===== config.mk =====
export PLATFORM = asap7
export DESIGN_NAME = draw_scheduler
export DESIGN_NICKNAME = d
export VERILOG_FILES = /design/src/rtl/draw_scheduler.sv
export SDC_FILE = /design/constraint.sdc
export NUM_CORES = 1
export LEC_CHECK = 0
export BUFFER_PORTS_ARGS = -buffer_cell BUFx3_ASAP7_75t_R
export CORE_ASPECT_RATIO = 1.75
export CORE_MARGIN = 3
export CORE_UTILIZATION = 30
export CORNER = TC
export CTS_BUF_LIST = BUFx16f_ASAP7_75t_R
export CTS_CLUSTER_DIAMETER = 8
export DETAILED_ROUTE_END_ITERATION = 10
export GPL_TIMING_DRIVEN = 0
export PLACE_DENSITY = 0.52
export SLEW_MARGIN = 10
export SYNTH_ARGS = -nofsm -noshare
export SYNTH_HDL_FRONTEND = slang
export SYNTH_SLANG_ARGS = --single-unit

===== constraint.sdc =====
# times in ps, capacitances in fF
create_clock -name clk -period 700 [get_ports clk]
set_input_delay 140 -clock clk [delete_from_list [all_inputs] [get_ports clk]]
set_output_delay 140 -clock clk [all_outputs]
set_load 5 [all_outputs]

===== src/rtl/draw_scheduler.sv =====
// Circle-engine front end: command FIFO, one-at-a-time job launch, full-screen clear sweep and
// VGA plot-port mux. Define DRAW_SCHED_STATS_EN to add the circles_drawn counter output.
module draw_scheduler #(
  parameter int unsigned DEPTH    = 4,
  parameter int unsigned SCREEN_W = 160,
  parameter int unsigned SCREEN_H = 120
) (
  input  logic                       clk,
  input  logic                       rst_n,
  input  logic                       cmd_valid,
  output logic                       cmd_ready,
  input  logic [2:0]                 cmd_colour,
  input  logic [7:0]                 cmd_cx,
  input  logic [6:0]                 cmd_cy,
  input  logic [7:0]                 cmd_radius,
  input  logic                       clear_req,
  input  logic [2:0]                 clear_colour,
  output logic                       circ_start,
  input  logic                       circ_done,
  output logic [2:0]                 circ_colour,
  output logic [7:0]                 circ_cx,
  output logic [6:0]                 circ_cy,
  output logic [7:0]                 circ_radius,
  input  logic [7:0]                 circ_vga_x,
  input  logic [6:0]                 circ_vga_y,
  input  logic [2:0]                 circ_vga_colour,
  input  logic                       circ_vga_plot,
  output logic [7:0]                 vga_x,
  output logic [6:0]                 vga_y,
  output logic [2:0]                 vga_colour,
  output logic                       vga_plot,
  output logic [$clog2(DEPTH):0]     fifo_count,
`ifdef DRAW_SCHED_STATS_EN
  output logic [15:0]                circles_drawn,
`endif
  output logic                       busy
);

  localparam int unsigned AW = $clog2(DEPTH);
  localparam int unsigned EW = 26;
  localparam logic [7:0] XMax = 8'(SCREEN_W - 1);
  localparam logic [6:0] YMax = 7'(SCREEN_H - 1);

  typedef enum logic [1:0] {StIdle, StClear, StRun, StWaitIdle} state_e;

  state_e          state_q, state_d;
  logic [EW-1:0]   mem_q [DEPTH];
  logic [AW-1:0]   wr_ptr_q, rd_ptr_q;
  logic [AW:0]     count_q, count_d;
  logic            clear_pending_q, clear_pending_d;
  logic [7:0]      x_q, x_d;
  logic [6:0]      y_q, y_d;
  logic [2:0]      clr_colour_q;
  logic            circ_start_q, circ_start_d;
  logic [EW-1:0]   job_q;
  logic            push, launch, clear_start, done_accept;

  assign cmd_ready  = (count_q != (AW+1)'(DEPTH));
  assign push       = cmd_valid & cmd_ready;
  assign fifo_count = count_q;
  assign busy       = (state_q != StIdle) | (count_q != '0) | clear_pending_q;
  assign done_accept = (state_q == StRun) & circ_done;

  assign circ_start  = circ_start_q;
  assign circ_colour = job_q[25:23];
  assign circ_cx     = job_q[22:15];
  assign circ_cy     = job_q[14:8];
  assign circ_radius = job_q[7:0];

  // Next-state: a pending clear always wins over queued circles at IDLE.
  always_comb begin
    state_d      = state_q;
    launch       = 1'b0;
    clear_start  = 1'b0;
    circ_start_d = circ_start_q;
    x_d          = x_q;
    y_d          = y_q;
    case (state_q)
      StIdle: begin
        if (clear_pending_q) begin
          state_d     = StClear;
          clear_start = 1'b1;
          x_d         = '0;
          y_d         = '0;
        end else if (count_q != '0) begin
          state_d      = StRun;
          launch       = 1'b1;
          circ_start_d = 1'b1;
        end
      end
      StClear: begin
        if (y_q == YMax) begin
          y_d = '0;
          if (x_q == XMax) begin
            state_d = StIdle;
          end else begin
            x_d = x_q + 8'd1;
          end
        end else begin
          y_d = y_q + 7'd1;
        end
      end
      StRun: begin
        if (circ_done) begin
          state_d      = StWaitIdle;
          circ_start_d = 1'b0;
        end
      end
      StWaitIdle: state_d = StIdle;
      default:    state_d = StIdle;
    endcase
  end

  always_comb begin
    clear_pending_d = clear_pending_q;
    if (clear_start) begin
      clear_pending_d = 1'b0;
    end else if (clear_req && (state_q != StClear)) begin
      clear_pending_d = 1'b1;
    end
  end

  always_comb begin
    count_d = count_q;
    case ({push, launch})
      2'b10:   count_d = count_q + 1'b1;
      2'b01:   count_d = count_q - 1'b1;
      default: count_d = count_q;
    endcase
  end

  always_comb begin
    vga_x      = '0;
    vga_y      = '0;
    vga_colour = '0;
    vga_plot   = 1'b0;
    case (state_q)
      StClear: begin
        vga_x      = x_q;
        vga_y      = y_q;
        vga_colour = clr_colour_q;
        vga_plot   = 1'b1;
      end
      StRun: begin
        vga_x      = circ_vga_x;
        vga_y      = circ_vga_y;
        vga_colour = circ_vga_colour;
        vga_plot   = circ_vga_plot;
      end
      default: ;
    endcase
  end

  always_ff @(posedge clk or negedge rst_n) begin
    if (!rst_n) begin
      state_q         <= StIdle;
      wr_ptr_q        <= '0;
      rd_ptr_q        <= '0;
      count_q         <= '0;
      clear_pending_q <= 1'b0;
      x_q             <= '0;
      y_q             <= '0;
      clr_colour_q    <= '0;
      circ_start_q    <= 1'b0;
      job_q           <= '0;
    end else begin
      state_q         <= state_d;
      count_q         <= count_d;
      clear_pending_q <= clear_pending_d;
      x_q             <= x_d;
      y_q             <= y_d;
      circ_start_q    <= circ_start_d;
      if (push) begin
        wr_ptr_q <= wr_ptr_q + 1'b1;
      end
      if (launch) begin
        rd_ptr_q <= rd_ptr_q + 1'b1;
        job_q    <= mem_q[rd_ptr_q];
      end
      if (clear_start) begin
        clr_colour_q <= clear_colour;
      end
    end
  end

  // Storage needs no reset: entries are only read once count says they are valid.
  always_ff @(posedge clk) begin
    if (push) begin
      mem_q[wr_ptr_q] <= {cmd_colour, cmd_cx, cmd_cy, cmd_radius};
    end
  end

`ifdef DRAW_SCHED_STATS_EN
  logic [15:0] drawn_q;
  assign circles_drawn = drawn_q;

  always_ff @(posedge clk or negedge rst_n) begin
    if (!rst_n) begin
      drawn_q <= '0;
    end else if (done_accept && (drawn_q != 16'hFFFF)) begin
      drawn_q <= drawn_q + 16'd1;
    end
  end
`else
  logic unused_done_accept;
  assign unused_done_accept = done_accept;
`endif

endmodule

* Word level (Yosys, flattened, before mapping)
Memory sizes are Yosys's and may differ from the RTL's. A register that Yosys moved wholly into a read port is not among the register bits. Cells that the tools add are included.
Word-level totals: output and inout port bits 51, register bits after elaboration 29, bits of input ports 53, bits in writable memories 104, memories kept 1
Memory list:
- mem_q | words 4, bits a word 26, read ports 1, clocked after Yosys merged registers in 1, wr ports 1, line 47 | logic [EW-1:0] mem_q [DEPTH];
Cells by class: reduce and logical (&&, ||, !) cells 13, muxes and demuxes 31, equality and inequality tests 17, bitwise logic cells 3, add/subtract/negate cells 6
Operators by type and width (number):
- 8-bit case mux with 2 select lines | 2
- 7-bit case mux with 2 select lines | 2
- 8-bit two-way mux | 3
- 7-bit two-way mux | 2
- 2-bit inequality test, second input constant | 7
- 1-bit two-way mux | 12
- 3-bit case mux with 2 select lines | 2
- 4-bit AND reduction | 3
- 2-bit two-way mux | 5
- 2-bit nonzero test | 5
- 8-bit by 1-bit adder with 8-bit output, second input constant | 1
- 8-bit equality test, second input constant | 1
- 2-bit case mux with 4 select lines | 1
- 7-bit by 1-bit adder with 7-bit output, second input constant | 1
- 7-bit equality test, second input constant | 1
- 2-bit equality test, second input constant | 3
- 3-bit inequality test, second input constant | 2
- 2-bit by 1-bit adder with 2-bit output, second input constant | 2
- 2-bit by 1-bit equality test with 1-bit output, second input constant | 2
- 1-bit case mux with 2 select lines | 2
- 3-bit by 1-bit adder with 3-bit output, second input constant | 1
- 3-bit nonzero test | 1
- 3-bit by 1-bit subtractor with 3-bit output, second input constant | 1
- 2-bit zero test | 1
- other kinds (6) | 7

* Depth between registers and ports, before layout
Gate-level depths: netlist (run 1).
depth in word-level cells 6, gate-level depth with buffers 7, gate-level depth less buffers 4

* Worst setup path before layout (run 1)
OpenSTA, ideal clock, no wires.
path type register to output, from reg state_q[1], to out vga_x[0], data required time 560.0 ps, data arrival time 210.3 ps, buffers on the path 2, setup slack 349.7 ps, stages on the path, launching flop included 5, path through DFFASRHQNx1 -> BUFx2 -> AND2x2 -> BUFx2 -> AO22x1
On the way: cells in the longest elaborated chain, start to end 2, elaborated cells between the ends (all ways) 3
RTL lines:
- start, declared | line 46 | state_e state_q, state_d;
- start signal, assigned | line 156 | state_q <= StIdle;
- start signal, assigned | line 167 | state_q <= state_d;
- 2-bit equality test or 2-bit by 1-bit equality test with 1-bit output (tied branches) | line 137 | case (state_q)
- 8-bit case mux with 2 select lines (*) | line 137
- end, declared | line 28 | output logic [7:0] vga_x,
Every way passes the cells marked *; elsewhere a longest branch is shown, timed or not.

* Final worst setup path (run 1)
from reg state_q[1], to out vga_x[6]
Same word-level chain as after synthesis.

==> results.md, run 1 <==
Worst setup path:
- The critical path arrival is 303 ps.
- At the worst endpoint, the required time is 560 ps.
- The worst setup path is captured at an output port.
- The kind of launch point of the worst setup path is a flip-flop.
- By startpoint and endpoint, the worst setup path is classified as reg2out.
- The maximum net fanout on the critical path is 10.

Global routing:
- The overall overflow remaining after global route is 0.
- The first-pass GRT wire length is 4.58 mm.
- The largest net degree at the start of global routing is 56.
- The via count of the first global-routing pass is 7,749.
- The total routing usage reported by global routing is 5.67%.

Detailed routing:
- Dividing the detail-routed wire length by the instance count gives 2.47 um.
- The first detailed-routing pass ran for 4 iterations.
- The number of nets with antenna violations after routing is 0.
- The final route contains 8,356 vias.
- The final layout contains routed wiring with a total length of 3.12 mm.
- The via density per instance is 6.61.
- In this run, the number of DRC markers left after iteration 0 of detailed routing was 109.
- The number of remaining DRC errors is 0.

Logic synthesis:
- The average footprint of a synthesized cell is 0.126 um2.
- In this run the cell area of the synthesized design comes to 113 um2.
- Synthesis handed over a netlist of 890 instances.
- The sequential cell area fraction in the yosys report is 45.5%.
- In this run, distinct cell masters in the synthesized netlist total 30.
- The flop and latch count out of synthesis is 159.
- The total of warnings raised by yosys is 1.

Cells and area:
- The number of antenna diodes in the final layout is 0.
- The post-layout net count is 1,119.
- The area overhead of the layout relative to synthesis is 21.3%.
- The final cell area excluding filler cells is 136 um2.
- The top cell types in the final layout, fill and taps aside, are INVx1, AO21x1, AND3x1.
- The final standard cell utilization of the core is 37.3%.
- Leaving out fill and tap cells, the most frequent cell in the layout is INVx1.
- The fraction of layout cells with a size suffix above 1 is 28.5%.

Min path:
- The path class of the tightest hold or removal check is reg2reg.

Floorplan:
- The total area inside the core boundary comes to 366 um2.
- Measured along the x axis, the die boundary spans 20.6 um.
- The die span in y is 31.6 um.
- The die covers 653 um2.
- The effective utilization at floorplan is 30.7%.
- In this run the core area contains 93 standard-cell rows.
- The number of I/O pins is 104.

STA:
- At the pin with the least slew margin, the transition time is 225 ps.
- Setup repair after global routing left no endpoint under its margin.
- The hold violation total from the final report is 0.
- The number of pins exceeding their max-slew limit in the final report was 0.
- The sum of negative setup slack is 0 ps.
- The final count of negative-setup-slack endpoints is 0.
- The period utilization is 63.2%.
- The tightest slew margin relative to the limit is 29.5%.
- The smallest clock period supported by the final layout is computed as 443 ps.
- On the final layout, the worst clock skew is 6.57 ps.
- For this run, the top clock speed supported by timing is 2260 MHz.

Run:
- The number of maximum-capacitance violations is 0.

Pwr:
- VDD sags by at most 3.26 mV.
- Total power for the finished layout comes to 1.63 mW.
- For this design the ratio of total power to cell area is 11,900 nW/um2.
- The leakage power is 109 nW.

Placed design:
- Routability-driven placement finished with a final weighted congestion of 0.560.
- The post-detailed-placement cell area is 129 um2.
- After legalization and detailed placement, the total HPWL measured 2.37 mm.
- The number of input and output port buffers inserted is 103.

Clocking:
- The clock insertion delay at the later pin of the skew report is 65 ps.
- The clock tree from TritonCTS is built.
- The H-tree depth is 4.
- After clock tree synthesis, the clock-pin slew on the worst setup and hold paths is 12 ps.
- The number of hold buffers added after cts is 0.
- The tree is rooted in a BUFx16f.
- The number of buffers created by CTS is 17.
- The post-cts resize count is 0.
- The clock drives 159 sinks.
- The maximum buffer depth of the clock tree is 2.
- The post-CTS repair timing setup buffer count is 0.

Run status:
- The run finished with clean final reports.
[metrics by stage]
stage          hold WS [ps]  worst slack (ps)  cells
2_1_floorplan          57.4               350    944
3_3_place_gp           59.4               320   1233
3_5_place_dp           59.8               319   1233
4_1_cts                59.5               252   1265
5_1_grt                62.1               244   1265
6_report               59.6               257   1265
[area by class of cell]
cell class,instances,area (um2)
fillers,1871,230
flip-flops and latches,159,51.2
multi-input cells,506,49.2
repair buffers,103,9.01
inverters,160,7.00
clock buffers,19,6.09
well taps,186,5.42
plain buffers,64,5.06
tie cells,55,2.41
clock inverters,13,1.05
[metal layers]
metal	routed length [um]	GRT usage [%]	share of wire, %	vias to the layer above
M1	-	-	-	3280
M2	1140	10.9	36	4696
M3	1660	12.8	53	327
M4	216	1.86	6.9	53
M5	104	1.74	3.3	0
M6	0	0	0	0
M7	0	0	0	-
[worst max-delay path, cell delays in order (launching register included)]
cell and delay [ps]:
DFFASRHQNx1 70, BUFx2 42, AND2x2 39, BUFx2 35, AO22x1 29, BUFx3 24
[cells by family after synthesis]
kind of cell	synth area share, %
AOI/OAI and AO/OA	21.8
other	0.0389
xor gates and xnor gates	1.14
and+or+nand+nor	20.8
buffers and inverters	10.7
DFF	45.5
[report_power, final]
group          switching, mW  internal, mW
Combinational          0.421         0.355
Sequential            0.0638         0.479
Clock                  0.120         0.190
Total                  0.605          1.02
[path summary, 6_finish.rpt]
check                         startpoint           end  slack [ps]  depth (start not counted)
setup / recovery              state_q[1]      vga_x[6]         257                          5
hold / removal                circ_start    circ_start          60                          1
setup reg to reg           fifo_count[0]  mem_q[3][18]         389                          6
hold reg to reg               circ_start    circ_start          60                          1
max in group asynchronous          rst_n     job_q[15]         529                          1
min in group asynchronous          rst_n      job_q[4]          97                          1
[cell usage after synthesis]
| cell | number | area, um2 |
|---|---|---|
| INVx1 | 160 | 7.00 |
| AO21x1 | 120 | 10.5 |
| AND3x1 | 118 | 10.3 |
| DFFHQNx1 | 104 | 30.3 |
| NAND2x1 | 64 | 5.60 |
| DFFASRHQNx1 | 55 | 20.8 |
| OA211x2 | 51 | 5.95 |
| BUFx2 | 49 | 3.57 |
| OA21x2 | 35 | 3.57 |
| OR3x1 | 32 | 2.80 |
| AO22x1 | 17 | 2.23 |
| BUFx3 | 12 | 1.05 |
| NOR2x1 | 11 | 0.962 |
| AND2x2 | 8 | 0.700 |
| OR4x1 | 8 | 0.816 |
| XNOR2x2 | 8 | 1.28 |
| AND5x1 | 7 | 0.816 |
| OAI21x1 | 5 | 0.583 |
| OR5x1 | 5 | 0.583 |
| OR2x2 | 4 | 0.350 |
| BUFx6f | 3 | 0.437 |
| AO221x1 | 2 | 0.292 |
| AO31x2 | 2 | 0.467 |
| AOI22x1 | 2 | 0.292 |
| NOR3x1 | 2 | 0.321 |
| OA31x2 | 2 | 0.437 |
| AND4x1 | 1 | 0.102 |
| AO32x1 | 1 | 0.117 |
| OA33x2 | 1 | 0.146 |
| TIEHIx1 | 1 | 0.0437 |
[flip-flops by register name, summed over array words and instances (netlist names)]
register / cells
rd_ptr_q: 2
state_q: 2
x_q: 8
y_q: 7
clear_pending_q: 1
clr_colour_q: 3
fifo_count: 3
mem_q: 104
wr_ptr_q: 2
job_q: 26
circ_start: 1
(Power assumes the default switching activity.)
==> run 2: changes to the inputs <==
--- a/config.mk
+++ b/config.mk
@@ -5,6 +5,7 @@
 export SDC_FILE = /design/constraint.sdc
 export NUM_CORES = 1
 export LEC_CHECK = 0
+export ABC_AREA = 1
 export BUFFER_PORTS_ARGS = -buffer_cell BUFx3_ASAP7_75t_R
 export CORE_ASPECT_RATIO = 1.75
 export CORE_MARGIN = 3
==> constraint.sdc (replaced) <==
# times in ps, capacitances in fF
create_clock -name clk -period 410 [get_ports clk]
set_input_delay 82 -clock clk [delete_from_list [all_inputs] [get_ports clk]]
set_output_delay 82 -clock clk [all_outputs]
set_load 5 [all_outputs]
==> run 2 against run 1 <==
Compared with the run above: global-route usage decreased by 0.37 points; clock power increased by 79%; design area increased by 4.1%; highest routed layer unchanged; count of clock-buffer cells in the layout increased by 1; core utilization decreased by 0.50 points; setup slack got worse by 230 ps; cell count decreased by 3.2%; power increased by 57%; critical path type unchanged; die area increased by 3.5%.
==> results.md, run 2 <==
Run status:
- The run finished with clean final reports.

Clocking:
- The maximum buffer depth of the clock tree is 2.
- The number of buffers created by CTS is 17.
- The post-CTS repair timing setup buffer count is 0.
- The library cell used as clock root buffer is BUFx16f.
- The clock drives 159 sinks.
- The clock insertion delay at the later pin of the skew report is 64 ps.
- The post-cts resize count is 0.
- The H-tree depth is 4.
- TritonCTS built the clock tree.
- After clock tree synthesis, the clock-pin slew on the worst setup and hold paths is 13 ps.
- Hold repair after CTS inserted 0 buffers.

Logic synthesis:
- The cell with the most instances after synthesis is OAI21x1.
- Sorting the synthesized cells by how often they occur yields OAI21x1, NAND2x1, DFFHQNx1.
- The fraction of synthesized cell area taken by the top area cell type is 25.8%.
- The flop and latch count out of synthesis is 159.
- The total of warnings raised by yosys is 1.
- Of all cell types, the one taking the most synthesized area is DFFHQNx1.
- The netlist uses 32 different library cells.
- Yosys attributes the largest share of cell area to DFFHQNx1, DFFASRHQNx1, OAI21x1, NAND2x1, NOR2x1.
- The average footprint of a synthesized cell is 0.139 um2.
- The fraction of synthesis flops using an asynchronous set or reset pin is 34.6%.
- The area of the mapped netlist is 118 um2.
- Summing the sequential cell areas from Yosys gives 43.5% of the chip area.
- The cell count after synthesis came out at 844.
- The prevailing post-synth register cell is DFFHQNx1.

Worst setup path:
- The setup slack of the worst register-to-register path is 121 ps.
- The launch point of the critical path is state_q[1].
- Walking the worst path, the cells encountered are INVx3 -> NOR2x2 -> BUFx2 -> AO22x1 -> BUFx3.
- The endpoint identified for the worst register-to-register timing path is rd_ptr_q[0].
- The critical setup path kind is reg2out.
- STA classifies the critical path startpoint as a flip-flop.
- Of all nets on the critical path, the largest fanout is 10.
- The largest single stage delay on the critical path is 85 ps.
- The slowest stage of the critical path is the DFFASRHQNx1 cell.
- The endpoint kind of the worst setup timing path is an output port.
- The capturing element of the worst setup path is vga_colour[2].
- In this run the critical register-to-register path is launched from state_q[1].
- The data required time at the worst endpoint is 328 ps.
- For the worst setup path, the data arrival time is 304 ps.
- For the worst flop-to-flop path, the logic depth is 5.

Global routing:
- The largest net degree at the start of global routing is 56.
- The via count of the first global-routing pass is 7,114.
- The total routing usage reported by global routing is 5.29%.
- The total overflow left after global routing is 0.
- The first-pass GRT wire length is 4.32 mm.

Cells and area:
- The post-layout net count is 1,073.
- Leaving out fill and tap cells, the most frequent cell in the layout is OAI21x1.
- The area used by multi-input combinational logic is 55.5 um2.
- At the end of the flow the core is filled with cells to 36.8%.
- The largest registers in the layout are mem_q x104, job_q x26, x_q x8.
- The layout has 1,897 filler cells.
- Cells with a size suffix above 1 make up 25.8% of the layout.
- The flip-flop count of the largest register after layout is 104.
- The number of standard cells in the layout, taps in and fillers out is 1,225.
- In the layout the commonest cells are OAI21x1, NAND2x1, BUFx3.
- The register ranked first by flip-flop count is mem_q.
- Across the whole layout, storage elements account for 51.2 um2.
- The area overhead of the layout relative to synthesis is 20.7%.
- The number of antenna diodes in the final layout is 0.

STA:
- The number of pins exceeding their max-slew limit in the final report was 0.
- The final count of negative-setup-slack endpoints is 0.
- The achievable frequency is 2590 MHz.
- The hold violation total from the final report is 0.
- For the pin with the worst max-slew slack, the measured transition is 245 ps.
- Measured against its own limit, the worst slew margin works out to 23.3%.
- Setup repair after global routing left no endpoint under its margin.
- The sum of negative setup slack is 0 ps.
- After layout, the minimum clock period comes to 386 ps.
- The period utilization is 94.1%.
- Between clock sinks in the finished design, the worst skew comes to 8.04 ps.

Detailed routing:
- The number of remaining DRC errors is 0.
- After the first detailed-routing iteration, the DRC count stood at 73.
- The total number of vias is 7,518.
- The total wirelength of the detailed-routed design is 2.94 mm.
- Once detail routing completed, the nets flagged for antenna violations numbered 0.
- After detailed routing, the average wire length per cell comes to 2.40 um.
- The via density per instance is 6.14.
- The number of detailed-route iterations in the first pass is 4.

Floorplan:
- The die is 21.0 um wide.
- The number of I/O pins is 104.
- The full die area is 675 um2.
- The floorplan has 96 rows.
- The die span in y is 32.2 um.
- The initial utilization of the core area, before any placement, comes to 30.5%.
- In this run the standard cell core region covers 386 um2.

Placed design:
- The HPWL after detailed placement is 2.32 mm.
- The number of input and output port buffers inserted is 103.
- The total instance count after detailed placement is 1,193.
- The global placement routability congestion is 0.535.

Pwr:
- The leakage power is 125 nW.
- The power density over the cells is 18,000 nW/um2.
- After layout, the design draws a total of 2.56 mW.
- VDD sags by at most 4.33 mV.

Run:
- The number of maximum-capacitance violations is 0.

Min path:
- The worst hold path belongs to the class in2async.
run 2: cell types whose count changed in the layout (fill, tap and decap cells not counted), moves of 12 or more:
| cell | change |
|---|---|
| NOR2x1 | +71 |
| BUFx2 | -33 |
| OAI21x1 | +147 |
| INVx1 | -94 |
| NAND2x1 | +61 |
| OR3x1 | -26 |
| AO21x1 | -44 |
| AND3x1 | -109 |
| OA211x2 | -51 |
| BUFx6f | +12 |
| OR2x2 | +14 |
| BUFx12f | +12 |
run 2: worst min-delay path by stage:
stage                          startpoint         endpoint  depth (start not counted)
after floorplan              mem_q[2][11]     mem_q[2][11]                          1
after global placement       mem_q[3][20]     mem_q[3][20]                          1
after detailed placement     mem_q[3][20]     mem_q[3][20]                          1
after CTS                 clear_colour[1]  clr_colour_q[1]                          2
after global routing                rst_n         job_q[1]                          1
final                               rst_n         job_q[0]                          1
run 2: final cells by class:
type	count	share of cell area (%)
Sequential cell	159	36.0
Clock inverter	12	0.677
Clock buffer	20	4.52
Multi-Input combinational cell	555	39.1
Tap cell	192	3.94
Timing Repair Buffer	103	6.34
Inverter	75	2.45
Tie cell	55	1.69
Buffer	54	5.28
run 2: metal layers:
layer / global-route usage [%] / vias up / wire length (um)
M7: 0 / - / 0
M1: - / 3040 / -
M2: 10.1 / 4183 / 1090
M4: 2.31 / 46 / 247
M3: 11.4 / 249 / 1530
M5: 1.72 / 0 / 86
M6: 0 / 0 / 0
run 2: critical path, delay by kind of cell, from the launching register on:
| kind | cells | cell delay, ps |
|---|---|---|
| AO/OA/AOI/OAI | 1 | 32 |
| buffers and inverters | 3 | 89 |
| AND/OR/NAND/NOR | 1 | 33 |
| flip-flops | 1 | 85 |
run 2: metrics by stage:
stage          hold slack (ps)  instance area, um2  setup WS, ps
2_1_floorplan             49.0                 120           117
3_3_place_gp              50.2                 135          87.0
3_5_place_dp              50.6                 135          84.9
4_1_cts                   35.6                 142          18.0
5_1_grt                   31.2                 142          9.06
6_report                  30.2                 142          24.1
run 2: logic make-up (layout without fill, tap and decap cells):
| family | after synthesis | after routing | synth area share, % |
|---|---|---|---|
| buffers and inverters | 129 | 264 | 9.33 |
| other | 1 | 55 | 0.0372 |
| AND/OR/NAND/NOR | 262 | 262 | 19.9 |
| AO/OA/AOI/OAI | 287 | 287 | 26.4 |
| XOR/XNOR | 6 | 6 | 0.818 |
| flip-flops | 159 | 159 | 43.5 |
run 2: power breakdown:
part | internal [mW] | switching [mW]
Sequential | 0.820 | 0.167
Combinational | 0.474 | 0.544
Clock | 0.345 | 0.213
